### src/rtl/alu_pipe.sv
// alu_pipe: two-stage pipelined ALU with valid/ready handshake on both sides.
//   S1 registers the operands and opcode; S2 computes and registers result,
//   flags and illegal. Both stages advance together whenever the output slot
//   is empty or being drained (adv), so in_ready is purely a function of the
//   output side.
//
// Ports
//   clk, rst_n            clock, asynchronous active-low reset
//   in_valid / in_ready   operand handshake (in_ready == adv)
//   a, b [WIDTH]          operands
//   op [3]                0 ADD, 1 SUB, 2 AND, 3 OR, 4 XOR, 5 SHL1, 6 SHR1, 7 ADDS
//   out_valid / out_ready result handshake
//   result [WIDTH]        registered result
//   flags [4]             registered {ovf, neg, zero, carry}
//   illegal               registered; result came from a disabled opcode
//
// Configuration
//   ALU_PIPE_SAT_EN       when defined, op 7 is an unsigned saturating add;
//                         otherwise op 7 yields zero result and raises illegal.
module alu_pipe #(
  parameter int WIDTH = 8
) (
  input  logic             clk,
  input  logic             rst_n,
  input  logic             in_valid,
  output logic             in_ready,
  input  logic [WIDTH-1:0] a,
  input  logic [WIDTH-1:0] b,
  input  logic [2:0]       op,
  output logic             out_valid,
  input  logic             out_ready,
  output logic [WIDTH-1:0] result,
  output logic [3:0]       flags,
  output logic             illegal
);

  localparam int STAGES = 2;
  localparam int MSB    = WIDTH - 1;

  typedef struct packed {
    logic [WIDTH-1:0] a;
    logic [WIDTH-1:0] b;
    logic [2:0]       op;
  } req_t;

  logic [STAGES:1] vld_pipe;  // [1] = S1 valid, [2] = S2 valid (out_valid)
  req_t            s1;
  logic            adv;

  assign adv       = !vld_pipe[STAGES] || out_ready;
  assign in_ready  = adv;
  assign out_valid = vld_pipe[STAGES];

  // S2 next-state logic, computed from the S1 registers.
  logic [WIDTH:0]   sum, dif;
  logic [WIDTH-1:0] nres;
  logic             ncarry, novf, nill;

  always_comb begin
    // One extra bit catches carry-out of the add and borrow of the subtract.
    sum    = {1'b0, s1.a} + {1'b0, s1.b};
    dif    = {1'b0, s1.a} - {1'b0, s1.b};
    nres   = '0;
    ncarry = 1'b0;
    novf   = 1'b0;
    nill   = 1'b0;
    case (s1.op)
      3'd0: begin
        nres   = sum[WIDTH-1:0];
        ncarry = sum[WIDTH];
        // Like-signed operands producing an opposite-signed sum.
        novf   = (s1.a[MSB] == s1.b[MSB]) && (sum[MSB] != s1.a[MSB]);
      end
      3'd1: begin
        nres   = dif[WIDTH-1:0];
        ncarry = dif[WIDTH];  // borrow: set iff a < b unsigned
        // Unlike-signed operands where the difference takes b's sign.
        novf   = (s1.a[MSB] != s1.b[MSB]) && (dif[MSB] != s1.a[MSB]);
      end
      3'd2: nres = s1.a & s1.b;
      3'd3: nres = s1.a | s1.b;
      3'd4: nres = s1.a ^ s1.b;
      3'd5: begin
        nres   = {s1.a[WIDTH-2:0], 1'b0};
        ncarry = s1.a[MSB];
      end
      3'd6: begin
        nres   = {1'b0, s1.a[WIDTH-1:1]};
        ncarry = s1.a[0];
      end
      default: begin
`ifdef ALU_PIPE_SAT_EN
        nres   = sum[WIDTH] ? '1 : sum[WIDTH-1:0];
        ncarry = sum[WIDTH];
`else
        nill   = 1'b1;  // result stays 0, so only the zero flag is raised
`endif
      end
    endcase
  end

  always_ff @(posedge clk or negedge rst_n) begin
    if (!rst_n) begin
      vld_pipe <= '0;
      s1       <= '0;
      result   <= '0;
      flags    <= '0;
      illegal  <= 1'b0;
    end else if (adv) begin
      // Bubbles shift through as invalid slots; they are never collapsed.
      vld_pipe <= {vld_pipe[1], in_valid};
      s1       <= '{a: a, b: b, op: op};
      result   <= nres;
      flags    <= {novf, nres[MSB], (nres == '0), ncarry};
      illegal  <= nill;
    end
  end

endmodule

### config.mk
export PLATFORM = asap7
export DESIGN_NAME = alu_pipe
export DESIGN_NICKNAME = d
export VERILOG_FILES = /design/src/rtl/alu_pipe.sv
export SDC_FILE = /design/constraint.sdc
export NUM_CORES = 1
export LEC_CHECK = 0
export BUFFER_PORTS_ARGS = -buffer_cell BUFx2_ASAP7_75t_R
export CORE_MARGIN = 1
export CORE_UTILIZATION = 34
export CORNER = TC
export DETAILED_ROUTE_END_ITERATION = 8
export PLACE_DENSITY = 0.61
export SKIP_LAST_GASP = 1
export SYNTH_ARGS = -nofsm -noshare
export SYNTH_HDL_FRONTEND = slang
export SYNTH_SLANG_ARGS = --single-unit
### constraint.sdc
# times in ps, capacitances in fF
create_clock -name clk -period 480 [get_ports clk]
set_clock_uncertainty 20 [all_clocks]
set_input_delay 48 -clock clk [delete_from_list [all_inputs] [get_ports clk]]
set_output_delay 48 -clock clk [all_outputs]
set_load 1 [all_outputs]
### asap7_excerpts/config.mk
# Some lines of asap7/config.mk
# The design's config.mk overrides what is set with ?=.
export DONT_USE_CELLS          = *x1p*_ASAP7* *xp*_ASAP7*
export DONT_USE_CELLS          += SDF* ICG*
export PLACE_DENSITY ?= 0.60
export MIN_ROUTING_LAYER       ?= M2
export MIN_CLK_ROUTING_LAYER   ?= M4
export MAX_ROUTING_LAYER       ?= M7
### asap7_excerpts/tech.lef
# Some lines of asap7/lef/asap7_tech_1x_201209.lef
LAYER M1
  TYPE ROUTING ;
  DIRECTION VERTICAL ;
  PITCH 0.036 ;
  WIDTH 0.018 ;
END M1
LAYER M2
  TYPE ROUTING ;
  DIRECTION HORIZONTAL ;
  WIDTH 0.018 ;
  PITCH 0.045 0.036 ;
END M2
LAYER M3
  TYPE ROUTING ;
  DIRECTION VERTICAL ;
  PITCH 0.036 ;
  WIDTH 0.018 ;
END M3
LAYER M4
  TYPE ROUTING ;
  DIRECTION HORIZONTAL ;
  PITCH 0.048 ;
  WIDTH 0.024 ;
END M4
LAYER M5
  TYPE ROUTING ;
  DIRECTION VERTICAL ;
  PITCH 0.048 ;
  WIDTH 0.024 ;
END M5
LAYER M6
  TYPE ROUTING ;
  DIRECTION HORIZONTAL ;
  PITCH 0.064 ;
  WIDTH 0.032 ;
END M6
LAYER M7
  TYPE ROUTING ;
  DIRECTION VERTICAL ;
  PITCH 0.064 ;
  WIDTH 0.032 ;
  TYPE ROUTING ;
  DIRECTION VERTICAL ;
END M7
# Some lines of asap7/lef/asap7sc7p5t_28_R_1x_220121a.lef
SITE asap7sc7p5t
  CLASS CORE ;
  SIZE 0.054 BY 0.270 ;
END asap7sc7p5t
### asap7_excerpts/setRC.tcl
# Some lines of asap7/setRC.tcl
# Resistance in kohm and capacitance in fF, per um of wire. Final timing uses extracted values instead.
set_layer_rc -layer M2 -resistance 4.62311E-02 -capacitance 1.84542E-01
set_layer_rc -layer M3 -resistance 3.63251E-02 -capacitance 1.53955E-01
set_layer_rc -layer M4 -resistance 2.03083E-02 -capacitance 1.89434E-01
set_layer_rc -layer M5 -resistance 1.93005E-02 -capacitance 1.71593E-01
set_layer_rc -layer M6 -resistance 1.18619E-02 -capacitance 1.76146E-01
set_layer_rc -layer M7 -resistance 1.25311E-02 -capacitance 1.47030E-01
set_wire_rc -signal -resistance 3.23151E-02 -capacitance 1.73323E-01
set_wire_rc -clock -resistance 5.13971E-02 -capacitance 1.44549E-01
### asap7_excerpts/cells.lib
/* Parts of the Liberty data used for synthesis and timing (excerpt, values as in the source).
   Cells: for some kinds of gate, the type with the most total area after synthesis of run 1. It
   also covers part of the worst setup path after synthesis of run 1. Some of that path's arcs have
   their delay table, with only the index points near the path's slews and loads. Where several
   tables fit an arc's edges, the slowest sets its delay; tables that set no delay on this path are
   left out. Units and nominal conditions, the same in each file, are given once. Everything else is
   left out. */
/* asap7/lib/NLDM/asap7sc7p5t_AO_RVT_TT_nldm_211120.lib.gz */
library (asap7sc7p5t_AO_RVT_TT_nldm_211120) {
  delay_model : table_lookup;
  capacitive_load_unit (1,ff);
  leakage_power_unit : "1pW";
  time_unit : "1ps";
  voltage_unit : "1V";
  nom_temperature : 25;
  nom_voltage : 0.7;
  operating_conditions (PVT_0P7V_25C) {
    process : 1;
    temperature : 25;
    voltage : 0.7;
  }
  lu_table_template (delay_template_7x7_x1) {
    variable_1 : input_net_transition;
    variable_2 : total_output_net_capacitance;
  }
  cell (AO21x1_ASAP7_75t_R) {
    area : 0.08748;
    leakage_power () {
      value : 121.333;
    }
    pin (Y) {
      direction : output;
      function : "(A1 * A2) + (B)";
      max_capacitance : 46.08;
    }
    pin (A1) {
      direction : input;
      capacitance : 0.556025;
    }
    pin (A2) {
      direction : input;
      capacitance : 0.57002;
    }
    pin (B) {
      direction : input;
      capacitance : 0.570737;
    }
  }
  cell (AO32x1_ASAP7_75t_R) {
    area : 0.11664;
    pin (Y) {
      direction : output;
      function : "(A1 * A2 * A3) + (B1 * B2)";
      max_capacitance : 46.08;
      timing () {
        related_pin : "A3";
        timing_sense : positive_unate;
        timing_type : combinational;
        when : "(A1 * A2 * B1 * !B2)";
        cell_rise (delay_template_7x7_x1) {
          index_1 ("10, 20");
          index_2 ("0.72, 1.44, 2.88");
          values ( \
            "24.0355, 27.7982, 34.2898", \
            "25.7983, 29.5538, 36.0521" \
          );
        }
      }
    }
    pin (A1) {
      direction : input;
      capacitance : 0.502399;
    }
    pin (A2) {
      direction : input;
      capacitance : 0.416872;
    }
    pin (A3) {
      direction : input;
      capacitance : 0.465327;
    }
    pin (B1) {
      direction : input;
      capacitance : 0.443051;
    }
    pin (B2) {
      direction : input;
      capacitance : 0.401133;
    }
  }
}
/* asap7/lib/NLDM/asap7sc7p5t_INVBUF_RVT_TT_nldm_220122.lib.gz */
library (asap7sc7p5t_INVBUF_RVT_TT_nldm_211120) {
  lu_table_template (delay_template_7x7_x1) {
    variable_1 : input_net_transition;
    variable_2 : total_output_net_capacitance;
  }
  cell (INVx2_ASAP7_75t_R) {
    area : 0.05832;
    pin (Y) {
      direction : output;
      function : "!A";
      max_capacitance : 92.16;
      timing () {
        related_pin : "A";
        timing_sense : negative_unate;
        timing_type : combinational;
        cell_rise (delay_template_7x7_x1) {
          index_1 ("40, 80");
          index_2 ("2.88, 5.76");
          values ( \
            "20.0835, 27.8112", \
            "27.2426, 38.1003" \
          );
        }
      }
    }
    pin (A) {
      direction : input;
      capacitance : 1.19281;
    }
  }
}
/* asap7/lib/NLDM/asap7sc7p5t_SEQ_RVT_TT_nldm_220123.lib */
library (asap7sc7p5t_SEQ_RVT_TT_nldm_220123) {
  lu_table_template (delay_template_7x7) {
    variable_1 : input_net_transition;
    variable_2 : total_output_net_capacitance;
  }
  cell (DFFASRHQNx1_ASAP7_75t_R) {
    area : 0.37908;
    leakage_power () {
      value : 288.555;
    }
    pin (QN) {
      direction : output;
      function : "IQN";
      max_capacitance : 46.08;
      timing () {
        related_pin : "CLK";
        timing_sense : non_unate;
        timing_type : rising_edge;
        cell_fall (delay_template_7x7) {
          index_1 ("5, 10, 20");
          index_2 ("2.88, 5.76");
          values ( \
            "67.2161, 80.6453", \
            "68.9454, 82.3745", \
            "72.3062, 85.7377" \
          );
        }
      }
    }
    pin (CLK) {
      direction : input;
      capacitance : 0.462899;
    }
    pin (D) {
      direction : input;
      capacitance : 0.561679;
    }
    pin (RESETN) {
      direction : input;
      capacitance : 0.73979;
    }
    pin (SETN) {
      direction : input;
      capacitance : 1.07945;
    }
    ff (IQN,IQNN) {
      clear : "!SETN";
      clocked_on : "CLK";
      next_state : "!D";
      preset : "!RESETN";
    }
  }
}
/* asap7/lib/NLDM/asap7sc7p5t_SIMPLE_RVT_TT_nldm_211120.lib.gz */
library (asap7sc7p5t_SIMPLE_RVT_TT_nldm_211120) {
  lu_table_template (delay_template_7x7_x1) {
    variable_1 : input_net_transition;
    variable_2 : total_output_net_capacitance;
  }
  cell (AND2x2_ASAP7_75t_R) {
    area : 0.08748;
    leakage_power () {
      value : 149.786;
    }
    pin (Y) {
      direction : output;
      function : "(A * B)";
      max_capacitance : 92.16;
    }
    pin (A) {
      direction : input;
      capacitance : 0.483326;
    }
    pin (B) {
      direction : input;
      capacitance : 0.526322;
    }
  }
  cell (AND4x1_ASAP7_75t_R) {
    area : 0.10206;
    pin (Y) {
      direction : output;
      function : "(A * B * C * D)";
      max_capacitance : 46.08;
      timing () {
        related_pin : "D";
        timing_sense : positive_unate;
        timing_type : combinational;
        cell_rise (delay_template_7x7_x1) {
          index_1 ("10, 20, 40");
          index_2 ("0.72, 1.44");
          values ( \
            "30.4969, 34.6569", \
            "32.0554, 36.2086", \
            "34.6562, 38.8643" \
          );
        }
      }
    }
    pin (A) {
      direction : input;
      capacitance : 0.59462;
    }
    pin (B) {
      direction : input;
      capacitance : 0.552521;
    }
    pin (C) {
      direction : input;
      capacitance : 0.549304;
    }
    pin (D) {
      direction : input;
      capacitance : 0.567779;
    }
  }
  cell (MAJx2_ASAP7_75t_R) {
    area : 0.13122;
    leakage_power () {
      value : 196.641;
    }
    pin (Y) {
      direction : output;
      function : "(A * B) + (A * C) + (B * C)";
      max_capacitance : 92.16;
      timing () {
        related_pin : "C";
        timing_sense : positive_unate;
        timing_type : combinational;
        when : "(!A * B)";
        cell_fall (delay_template_7x7_x1) {
          index_1 ("10, 20, 40");
          index_2 ("1.44, 2.88, 5.76");
          values ( \
            "28.7274, 32.2831, 38.1369", \
            "31.6061, 35.1627, 41.0159", \
            "36.8218, 40.3671, 46.2383" \
          );
        }
      }
    }
    pin (A) {
      direction : input;
      capacitance : 0.597618;
    }
    pin (B) {
      direction : input;
      capacitance : 1.12771;
    }
    pin (C) {
      direction : input;
      capacitance : 0.95901;
    }
  }
  cell (NAND2x1_ASAP7_75t_R) {
    area : 0.08748;
    leakage_power () {
      value : 91.2355;
    }
    pin (Y) {
      direction : output;
      function : "(!A) + (!B)";
      max_capacitance : 46.08;
      timing () {
        related_pin : "B";
        timing_sense : negative_unate;
        timing_type : combinational;
        cell_rise (delay_template_7x7_x1) {
          index_1 ("10, 20");
          index_2 ("0.72, 1.44");
          values ( \
            "10.162, 13.1686", \
            "13.3084, 16.7799" \
          );
        }
      }
    }
    pin (A) {
      direction : input;
      capacitance : 0.990183;
    }
    pin (B) {
      direction : input;
      capacitance : 0.990331;
    }
  }
  cell (XNOR2x2_ASAP7_75t_R) {
    area : 0.16038;
    pin (Y) {
      direction : output;
      function : "(A * B) + (!A * !B)";
      max_capacitance : 92.16;
      timing () {
        related_pin : "A";
        timing_sense : negative_unate;
        timing_type : combinational;
        when : "!B";
        cell_fall (delay_template_7x7_x1) {
          index_1 ("20, 40, 80");
          index_2 ("1.44, 2.88, 5.76");
          values ( \
            "38.5392, 42.1549, 48.0828", \
            "43.2003, 46.8208, 52.7563", \
            "49.7252, 53.332, 59.2533" \
          );
        }
      }
    }
    pin (A) {
      direction : input;
      capacitance : 0.972655;
    }
    pin (B) {
      direction : input;
      capacitance : 0.940348;
    }
  }
}
After elaboration in Yosys (flattened, before gate mapping)
Index checks and enable logic that the tools add are counted.
- register bits: 34
- memories kept: 0
- bits in latches: 0
- input port bits: 23
- RAM bits: 0
- output and inout port bits: 15
- memory bits (read-only): 0
- logic and storage cells: 33
- div/mod/pow operators: 0
- $add $sub $neg: 2
- equality and inequality tests: 10
- shift operators: 0
- multipliers: 0
- order comparisons: 0
- bitwise gates (word level): 3
- multiplexer cells: 4
- reduce and logical (&&, ||, !) cells: 7
- operators by type and width (cell ; number):
    case mux 8 bit (7 select lines) ; 1
    adder 8 x 8 -> 9 bit ; 1
    == test 3 bit (second input constant) ; 3
    subtractor 8 x 8 -> 9 bit ; 1
    bitwise AND 8 bit ; 1
    logical NOT 8 bit ; 1
    OR 8 bit ; 1
    bitwise XOR 8 bit ; 1
    OR reduction 7 bit ; 1
    == test 3 x 2 -> 1 bit (second input constant) ; 2
    case mux 1 bit (4 select lines) ; 1
    == test 3 x 1 -> 1 bit (second input constant) ; 1
    logical NOT 3 bit ; 1
    != test 1 bit ; 3
    logical AND 1 bit ; 2
    case mux 1 bit (2 select lines) ; 1
    == test 1 bit ; 1
    logical NOT 1 bit ; 1
    logical OR 1 bit ; 1
    two-way mux 1 bit ; 1

Logic depth before layout (Yosys ltp)
Gate-level depths: netlist of run 1.
- depth in word-level cells: 4
- gate-level depth with buffers: 11
- gate-level depth less buffers: 11

Worst setup path before layout of run 1
OpenSTA, ideal clock, no wires.
- kind: reg2reg
- start point: register s1[12] (netlist name)
- end point: register flags[1]
- setup time: 22.1 ps
- clock period less this slack: 415.2 ps
- path buffers: 0
- data required time: 437.9 ps
- arrival time: 373.0 ps
- slack: 64.8 ps
- cell stages (with the launch flop): 12
- cell sequence: DFFASRHQNx1 -> INVx2 -> FAx1 -> INVx1 -> FAx1 -> MAJx2 -> MAJx2 -> AOI221x1 -> XNOR2x2 -> NAND2x1 -> AND4x1 -> AO32x1
- longest elaborated chain between the ends: 3
- elaborated cells on any way between the ends: 7
- classes of those cells: 2 x add/sub; 1 x mux; 3 x bitwise; 1 x reduce/logical
- ends and longest elaborated chain (what ; line ; source):
    from (decl) ; 47 ; req_t s1;
    from (signal assigned) ; 112 ; s1 <= '{a: a, b: b, op: op};
    subtractor 8 x 8 -> 9 bit, or another cell as far along ; 62 ; dif = {1'b0, s1.a} - {1'b0, s1.b};
    case mux 8 bit (7 select lines) * ; 67 ; case (s1.op)
    logical NOT 8 bit * ; 114 ; flags <= {novf, nres[MSB], (nres == '0), ncarry};
    to (signal assigned) ; 114 ;
    to (decl) ; 33 ; output logic [3:0] flags,
Mark *: on every way between the ends. The rest lies on a longest branch, timed or not.
A chain may end at the register's enable or synchronous reset.

Worst setup path after layout of run 1
- start point: register s1[4] (netlist name)
- end point: register flags[1]
The elaborated chain is that of the path after synthesis.

Cells and area after synthesis of run 1, for the excerpt's cell types
- cells by type (cell type ; number ; area (um^2)):
    DFFASRHQNx1 ; 33 ; 12.510
    AND2x2 ; 29 ; 2.537
    AO21x1 ; 29 ; 2.537
    MAJx2 ; 14 ; 1.837
    NAND2x1 ; 21 ; 1.837
    XNOR2x2 ; 10 ; 1.604
    AND4x1 ; 7 ; 0.714
    AO32x1 ; 3 ; 0.350
    INVx2 ; 3 ; 0.175
    other types (29) ; 157 ; 15.746
    total ; 306 ; 39.847

Cell delays on the worst setup path before layout of run 1
OpenSTA, ideal clock, no wires.
- kind: reg2reg
- launch clock arrival: 0.0 ps
- arc by arc (cell type ; arc ; edges ; slew at the input (ps) ; load (fF) ; cell delay (ps)):
    DFFASRHQNx1 ; CLK to QN ; rise to fall ; 0.0 ; 5.47 ; 77.6
    INVx2 ; A to Y ; fall to rise ; 54.6 ; 3.93 ; 25.9
    FAx1 ; B to CON ; rise to fall ; 30.2 ; 1.19 ; 26.4
    INVx1 ; A to Y ; fall to rise ; 32.7 ; 1.49 ; 19.0
    FAx1 ; CI to CON ; rise to fall ; 21.8 ; 1.88 ; 26.4
    MAJx2 ; C to Y ; fall to fall ; 37.7 ; 1.43 ; 36.2
    MAJx2 ; C to Y ; fall to fall ; 12.3 ; 1.72 ; 30.1
    AOI221x1 ; B1 to Y ; fall to rise ; 13.2 ; 2.14 ; 23.6
    XNOR2x2 ; A to Y ; rise to fall ; 38.0 ; 0.99 ; 41.6
    NAND2x1 ; B to Y ; fall to rise ; 10.9 ; 1.09 ; 12.0
    AND4x1 ; D to Y ; rise to rise ; 19.8 ; 0.47 ; 30.6
    AO32x1 ; A3 to Y ; rise to rise ; 12.8 ; 0.56 ; 23.7
- arrival time: 373.0 ps
- data required time: 437.9 ps
- slack: 64.8 ps

==> results.py, run 1 <==
metrics = {
    "run_status": {
        "status": "completed",
    },
    "floorplanning": {
        "row_count": 39,
        "die-area_sq_um": 164,
        "ioPinCount": 38,
        "start_util_pct": 35.2,
        "die_y_um": 12.8,
        "core_sq_um": 113,
        "die_w_um": 12.8,
    },
    "critical_path": {
        "crit_required_ps": 499,
        "cp-end-kind": "register",
        "worstReg2RegEnd": "flags[1]",
        "start_kind": "register",
        "worst-setup-path-type": "reg2reg",
        "path_max_fanout": 5,
        "rr_worst_depth": 11,
        "worstSetupStartpoint": "s1[4]",
        "max_stage_delay_ps": 78,
        "cp_slowest_cell": "DFFASRHQNx1",
        "rr_startpoint": "s1[4]",
        "worstSetupEndpoint": "flags[1]",
        "cp.arrival_ps": 457,
        "r2r_setup_slack_ps": 42,
        "path_cells": "INVx1 > FAx1 > INVx1 > FAx1 > MAJx2 > MAJx2 > AOI221x1 > XNOR2x2 > NAND2x1 > AND4x1 > AO32x1",
    },
    "cells_and_area": {
        "fin_util_pct": 41.5,
        "diodes": 0,
        "nets": 409,
        "layout-drive-gt1-share_pct": 44.8,
        "syn_to_final_growth_pct": 17.8,
    },
    "logic_synthesis": {
        "async_flop_share_pct": 100,
        "postSynthAreaPerCell_sq_um": 0.130,
        "yosysTopAreaCellShare_pct": 31.4,
        "ys_warn_count": 1,
        "synth_cell_types": 38,
        "yosys-top-cells-count": "33 x DFFASRHQNx1, 33 x INVx1, 29 x AND2x2, 29 x AO21x1, 21 x NAND2x1",
        "synth_cells": 306,
        "synthTopCellsByArea": "DFFASRHQNx1 31%, AND2x2 6.4%, AO21x1 6.4%, MAJx2 4.6%, NAND2x1 4.6%",
        "synth_flop_cell": "DFFASRHQNx1",
        "ys_seq_area_share_pct": 31.4,
        "synth_seq_cells": 33,
        "synth_top_cell_by_area": "DFFASRHQNx1",
        "synthesis.area_sq_um": 39.8,
    },
    "sta": {
        "max_slew_margin_pct": 54.7,
        "fmaxAchievable_mhz": 2280,
        "worstMarginPinSlew_ps": 145,
        "post-route-period-util_pct": 91.3,
        "rsz0062_at_grt": "no",
        "slew_viol_final": 0,
        "whs_ps": 4.83,
        "fin_tns_setup_ps": 0,
        "hold_viol": 0,
        "setup_viol": 0,
        "period_minus_slack_ps": 438,
    },
    "global_route": {
        "grt_overflow_total": 0,
        "grt_first_pass_wirelength_um": 1400,
        "grt_use_total_pct": 6.55,
        "first_global_vias": 2930,
        "grt_max_degree": 34,
    },
    "clock_tree": {
        "clk-insertion-delay-late_ps": 57,
        "cts.sinks": 33,
        "holdBufCountCts": 21,
        "clkTransAtPathRegs_ps": 24,
        "cts_tree": "done",
        "cts_buffers": 5,
        "h-tree-depth": 2,
        "cts_buffer_depth": 2,
        "postCtsSetupBuffers": 0,
        "root_buffer": "BUFx4",
        "cts-resized-gates": 0,
    },
    "run": {
        "maxCapViolCount": 0,
    },
    "worst_hold_path": {
        "holdCritStartpoint": "a[4]",
        "worstHoldPathType": "in2reg",
    },
    "detailed_routing": {
        "vias": 3017,
        "drc": 0,
        "finalWirelength_um": 840,
        "detailedRoute.firstPassIterationCount": 4,
        "wl_per_cell_um": 1.82,
        "avgViaCountPerCell": 6.53,
        "ant_nets": 0,
        "drtIter0Drc": 84,
    },
    "placed_design": {
        "gp_congestion": 0.577,
        "port_buffers": 37,
        "dp_hpwl_um": 617,
    },
    "power": {
        "leakagePower_nw": 30.8,
        "peakVddDrop_uv": 2330,
        "powerDensity_mw_per_mm2": 7510,
    },
}
## how the worst min path moves through the flow
stage                  endpoint  slack, ps  depth (start not counted)
floorplan              flags[0]          7                          0
CTS                       s1[8]          6                          3
global route              s1[8]          4                          3
detailed placement      illegal         37                          1
global placement    vld_pipe[2]         37                          1
finish                   s1[15]          5                          3
## through the flow
step / worst slack, ps / std cells / instance area (sq um) / power, W
after CTS: 41.7 / 462 / 46.9 / 0.000353
after detailed placement: 41.8 / 433 / 44.6 / 0.000294
after floorplan: 64.8 / 338 / 41.2 / 0.000268
after global routing: 25.0 / 462 / 46.9 / 0.000368
final: 41.8 / 462 / 46.9 / 0.000353
after global placement: 50.1 / 433 / 44.6 / 0.000292
## final cells by class
class	count	area, sq um
clock inverter	1	0.0729
fill	613	66.2
sequential	33	12.5
clock buffer	7	0.758
timing repair buffer	65	4.84
multi-input combinational	209	23.4
inverter	36	1.62
tap	78	2.27
tie	33	1.44
## flip-flops by register name (all words and copies together), names as in the netlist
signal,count
illegal,1
flags,4
vld_pipe,2
result,7
s1,19
## report_power, final
group,total [W],leakage (nW),internal (W),switching (W)
Combinational,0.000183,24.1,0.0000977,0.0000855
Sequential,0.000111,5.76,0.0000896,0.0000212
Clock,0.0000586,0.981,0.0000286,0.0000300
## routing by layer
metal	routed length, um	track usage (%)	vias to the layer above	part of all wire (%)
M7	0	0	-	0
M2	355	15.5	1706	42
M1	-	-	1161	-
M6	0	0	0	0
M5	20	1.50	2	2.4
M4	59	1.97	21	7.0
M3	403	12.9	127	48
## kinds of logic (layout without fill, tap and decap cells)
group	Yosys count	after routing	share of synthesized area, %
AO/OA/AOI/OAI	89	89	26.5
XOR/XNOR	17	17	6.92
adder cells (fa/ha/maj)	17	17	6.15
buffers and inverters	63	109	9.70
flip-flops	33	33	31.4
other	1	33	0.110
AND/OR/NAND/NOR	86	86	19.3
## cells in the final DEF, fill, tap and decap left out, types with 10 or more instances in the layout
cell type    instances
BUFx2               59
INVx1               33
DFFASRHQNx1         33
TIEHIx1             33
AND2x2              29
AO21x1              29
NAND2x1             21
MAJx2               14
OA21x2              13
OA211x2             10
XNOR2x2             10
## worst max-delay path, delay by kind of cell, from the launching register on
kind | cells | cell delay [ps]
AOI/OAI and AO/OA | 2 | 49
xor gates and xnor gates | 1 | 43
adders and majority gates | 4 | 128
buffers and inverters | 2 | 57
DFF | 1 | 78
and+or+nand+nor | 2 | 45
Note: power is estimated with default switching activity, not from simulation.
==> run 2, diff against run 1 <==
--- a/config.mk
+++ b/config.mk
@@ -11,6 +11,7 @@
 export CORNER = TC
 export DETAILED_ROUTE_END_ITERATION = 8
 export PLACE_DENSITY = 0.61
+export RECOVER_POWER = 100
 export SKIP_LAST_GASP = 1
 export SYNTH_ARGS = -nofsm -noshare
 export SYNTH_HDL_FRONTEND = slang
==> results.py, run 2 (same netlist as run 1, synthesis figures left out) <==
metrics = {
    "run_status": {
        "status": "completed",
    },
    "critical_path": {
        "rr_startpoint": "s1[4]",
        "cp-end-kind": "register",
        "path_max_fanout": 5,
        "worst-setup-path-type": "reg2reg",
        "worstReg2RegEnd": "flags[1]",
        "rr_worst_depth": 11,
        "r2r_setup_slack_ps": 42,
        "crit_required_ps": 499,
        "start_kind": "register",
        "cp.arrival_ps": 457,
    },
    "cells_and_area": {
        "final_common_cell": "BUFx2",
        "nets": 409,
        "diodes": 0,
        "seqCellArea_sq_um": 12.5,
        "reg_top3": "s1 (19), result (7), flags (4)",
        "mostFrequentLayoutCells": "63 x BUFx2, 33 x INVx1, 33 x DFFASRHQNx1, 33 x TIEHIx1",
        "top_register": "s1",
        "multiInputGateArea_sq_um": 23.4,
        "syn_to_final_growth_pct": 17.7,
        "fillCellCount": 615,
        "fin_cells": 462,
        "layout-drive-gt1-share_pct": 44.8,
        "largest_register_ffs": 19,
    },
    "power": {
        "peakVddDrop_uv": 2330,
        "internal-power_w": 0.000216,
        "seqPwrFrac_pct": 31.5,
        "leakagePower_nw": 30.7,
        "combPwrFrac_pct": 51.9,
        "power.switching_w": 0.000137,
        "powerDensity_mw_per_mm2": 7510,
        "power_frac_clock_pct": 16.6,
        "netSwitchingFraction_pct": 38.8,
    },
    "global_route": {
        "gr-usage-m4_pct": 1.97,
        "grt_first_pass_wirelength_um": 1400,
        "grt_use_total_pct": 6.55,
        "grt_overflow_total": 0,
        "first_global_vias": 2930,
        "busiest_layer": "M2",
        "m2_usage_pct": 15.5,
        "use_m3_pct": 12.9,
        "grt_max_degree": 34,
    },
    "detailed_routing": {
        "finalWirelength_um": 839,
        "avgViaCountPerCell": 6.52,
        "drc": 0,
        "wl_per_cell_um": 1.82,
        "ant_nets": 0,
        "drtIter0Drc": 84,
        "vias": 3013,
        "detailedRoute.firstPassIterationCount": 4,
    },
    "clock_tree": {
        "root_buffer": "BUFx4",
        "clkTransAtPathRegs_ps": 24,
        "cts_buffers": 5,
        "cts.sinks": 33,
        "clk-insertion-delay-late_ps": 57,
        "cts_tree": "done",
        "h-tree-depth": 2,
        "cts_buffer_depth": 2,
    },
    "floorplanning": {
        "ioPinCount": 38,
        "die_y_um": 12.8,
        "row_count": 39,
        "core_sq_um": 113,
        "die_w_um": 12.8,
        "die-area_sq_um": 164,
        "start_util_pct": 35.2,
    },
    "placed_design": {
        "gp_congestion": 0.577,
        "dp.cells": 433,
        "dp_slack_ps": 41.8,
        "port_buffers": 37,
        "dp_hpwl_um": 617,
    },
    "sta": {
        "post-route-period-util_pct": 91.3,
        "rsz0062_at_grt": "no",
        "worstMarginPinSlew_ps": 145,
        "setup_viol": 0,
        "fmaxAchievable_mhz": 2280,
        "period_minus_slack_ps": 438,
        "max_slew_margin_pct": 54.7,
        "layout_setup_ws_ps": 41.7,
        "hold_viol": 0,
        "fin_tns_setup_ps": 0,
        "slew_viol_final": 0,
    },
    "worst_hold_path": {
        "worstHoldPathType": "in2reg",
        "holdCritStartpoint": "a[4]",
        "hold-path-endpoint": "s1[15]",
        "min_path_cells": 3,
    },
    "run": {
        "maxCapViolCount": 0,
    },
}
## run 2: changes by cell type in the layout (fill, tap and decap cells not counted)
cell   change
BUFx3      -4
BUFx2      +4
## run 2: worst max-delay path, stage by stage (launching register included)
cell and delay [ps]:
DFFASRHQNx1 78, INVx1 37, FAx1 29, INVx1 20, FAx1 29, MAJx2 38
MAJx2 32, AOI221x1 25, XNOR2x2 43, NAND2x1 13, AND4x1 32, AO32x1 24
## run 2: how the worst max path moves through the flow
stage	from	end	slack, ps	cells past startpoint
after detailed placement	s1[4]	flags[1]	42	11
after global routing	s1[4]	flags[1]	25	11
after floorplan	s1[12]	flags[1]	65	11
after global placement	s1[4]	flags[1]	50	11
after CTS	s1[4]	flags[1]	42	11
final	s1[4]	flags[1]	42	11
## run 2: repair_timing
item,in CTS,in global routing
setup buffers,0,0
hold buffers,21,0
gates resized for setup,0,0
endpoints found under the hold margin,35,0
## run 2: power by group through the flow
stage | Clock (W) | Combinational [W] | Sequential [W]
finish | 0.0000586 | 0.000183 | 0.000111
global route | 0.0000619 | 0.000193 | 0.000113
CTS | 0.0000585 | 0.000184 | 0.000111
detailed placement | 0 | 0.000181 | 0.000113
global placement | 0 | 0.000180 | 0.000113
floorplan | 0 | 0.000167 | 0.000100
## run 2: layout make-up
class	instances	area share (%)
multi-input cells	209	50.0
tie cells	33	3.08
well taps	78	4.85
flip-flops and latches	33	26.7
clock inverters	1	0.155
repair buffers	65	10.2
inverters	36	3.45
clock buffers	7	1.62
## run 2: layer usage
layer	routed length, um	up-vias
M1	-	1161
M2	356	1704
M3	403	125
M4	59	21
M5	20	2
M6	0	0
M7	0	-
## run 2: stage by stage
stage | utilization, % | instance area, sq um | total power (W) | hold WS [ps]
floorplan | - | 41.2 | 0.000268 | 6.84
global route | 41.4 | 46.9 | 0.000367 | 3.54
CTS | 41.5 | 46.9 | 0.000353 | 5.88
global placement | 39.4 | 44.6 | 0.000292 | 37.0
finish | 41.4 | 46.9 | 0.000352 | 4.83
detailed placement | 39.4 | 44.6 | 0.000294 | 37.1
==> run 3, diff against run 2 <==
--- a/config.mk
+++ b/config.mk
@@ -7,10 +7,11 @@
 export LEC_CHECK = 0
 export BUFFER_PORTS_ARGS = -buffer_cell BUFx2_ASAP7_75t_R
 export CORE_MARGIN = 1
-export CORE_UTILIZATION = 34
+export CORE_UTILIZATION = 45
 export CORNER = TC
 export DETAILED_ROUTE_END_ITERATION = 8
-export PLACE_DENSITY = 0.61
+export HOLD_SLACK_MARGIN = 5.0
+export PLACE_DENSITY = 0.74
 export RECOVER_POWER = 100
 export SKIP_LAST_GASP = 1
 export SYNTH_ARGS = -nofsm -noshare
==> results.py, run 3 (same netlist as run 1, synthesis figures left out) <==
metrics = {
    "sta": {
        "worstMarginPinSlew_ps": 145,
        "rsz0062_at_grt": "no",
        "period_minus_slack_ps": 442,
        "max_slew_margin_pct": 54.6,
        "hold_viol": 0,
        "post-route-period-util_pct": 92.0,
        "setup_viol": 0,
        "fin_tns_setup_ps": 0,
        "fmaxAchievable_mhz": 2260,
        "slew_viol_final": 0,
    },
    "cells_and_area": {
        "final_common_cell": "BUFx2",
        "top_register": "s1",
        "nets": 425,
        "fin_util_pct": 55.5,
        "layout-drive-gt1-share_pct": 47.0,
        "fin_cells": 468,
        "largest_register_ffs": 19,
        "mostFrequentLayoutCells": "84 x BUFx2, 33 x INVx1, 33 x DFFASRHQNx1, 33 x TIEHIx1",
        "reg_top3": "s1 (19), result (7), flags (4)",
        "fin_area_sq_um": 47.6,
        "diodes": 0,
        "syn_to_final_growth_pct": 19.5,
    },
    "clock_tree": {
        "root_buffer": "BUFx2",
        "cts_buffer_depth": 2,
        "clk-insertion-delay-late_ps": 53,
        "clkTransAtPathRegs_ps": 34,
        "cts_buffers": 5,
        "cts_tree": "done",
        "cts-resized-gates": 0,
        "h-tree-depth": 2,
        "cts.sinks": 33,
        "postCtsSetupBuffers": 0,
    },
    "critical_path": {
        "crit_required_ps": 496,
        "rr_worst_depth": 11,
        "start_kind": "register",
        "cp.arrival_ps": 457,
        "path_max_fanout": 5,
        "r2r_setup_slack_ps": 38,
        "rr_startpoint": "s1[4]",
        "worstReg2RegEnd": "flags[1]",
        "worst-setup-path-type": "reg2reg",
        "cp-end-kind": "register",
    },
    "global_route": {
        "grt_overflow_total": 0,
        "first_global_vias": 2834,
        "grt_use_total_pct": 7.23,
        "grt_first_pass_wirelength_um": 1270,
        "grt_max_degree": 34,
    },
    "detailed_routing": {
        "detailedRoute.firstPassIterationCount": 4,
        "drtIter0Drc": 84,
        "avgViaCountPerCell": 6.46,
        "drc": 0,
        "vias": 3022,
        "wl_per_cell_um": 1.66,
        "ant_nets": 0,
        "finalWirelength_um": 776,
    },
    "placed_design": {
        "gp_congestion": 0.570,
        "dp.cells": 422,
        "dp_hpwl_um": 574,
        "port_buffers": 37,
        "place_area_sq_um": 44.2,
    },
    "worst_hold_path": {
        "holdCritStartpoint": "a[7]",
        "worstHoldPathType": "in2reg",
        "hold-path-endpoint": "s1[18]",
        "min_path_cells": 3,
    },
    "floorplanning": {
        "ioPinCount": 38,
        "core_sq_um": 85.8,
        "die-area_sq_um": 130,
        "row_count": 34,
        "die_w_um": 11.4,
        "die_y_um": 11.4,
        "start_util_pct": 46.5,
    },
    "run_status": {
        "status": "completed",
    },
    "power": {
        "powerDensity_mw_per_mm2": 7190,
        "peakVddDrop_uv": 1910,
        "leakagePower_nw": 31.5,
    },
    "run": {
        "maxCapViolCount": 0,
    },
}
-- run 3: routing by layer --
| metal | share of wire, % | wire [um] | vias up | global-route usage [%] |
|---|---|---|---|---|
| M1 | - | - | 1195 | - |
| M5 | 3.4 | 26 | 0 | 2.33 |
| M3 | 49 | 377 | 177 | 14.6 |
| M7 | 0 | 0 | - | 0 |
| M2 | 39 | 299 | 1625 | 16.3 |
| M6 | 0 | 0 | 0 | 0 |
| M4 | 9.3 | 72 | 25 | 2.01 |
-- run 3: where the power goes --
part / internal [W] / switching [W] / total (W)
Combinational: 0.0000988 / 0.0000846 / 0.000183
Clock: 0.0000204 / 0.0000280 / 0.0000484
Sequential: 0.0000893 / 0.0000211 / 0.000110
Total: 0.000209 / 0.000134 / 0.000342
-- run 3: metrics by stage --
stage	setup slack, ps	total power, W	hold WS (ps)
after floorplan	64.8	0.000268	6.84
after global placement	51.2	0.000290	36.7
after detailed placement	40.8	0.000291	37.2
after CTS	37.6	0.000342	5.26
after global routing	20.5	0.000356	5.32
final	38.3	0.000342	7.72
-- run 3: repair_timing --
item / 4_1_cts / 5_1_grt
hold buffers: 21 / 17
hold endpoints to repair: 53 / 17
endpoints found under the setup margin: 0 / 0
-- run 3: worst max-delay path, cell delays in order, from the launching register on --
cell and delay (ps):
DFFASRHQNx1 83, INVx1 37, FAx1 29, INVx1 20, FAx1 28, MAJx2 38, MAJx2 31, AOI221x1 25
XNOR2x2 43, NAND2x1 12, AND4x1 32, AO32x1 25
-- run 3: cell type report --
type	count	area [sq um]
sequential	33	12.5
clock buffer	7	0.612
timing repair buffer	81	5.95
clock inverter	1	0.0729
multi-input combinational	209	23.4
tie	33	1.44
inverter	36	1.62
fill	485	38.1
tap	68	1.98
-- run 3: how the worst max path moves through the flow --
stage                     startpoint  endpoint  slack (ps)  cells after the start
after CTS                      s1[4]  flags[1]          38                     11
after global placement         s1[4]  flags[1]          51                     11
after global routing           s1[4]  flags[1]          20                     11
final                          s1[4]  flags[1]          38                     11
after detailed placement       s1[4]  flags[1]          41                     11
after floorplan               s1[12]  flags[1]          65                     11
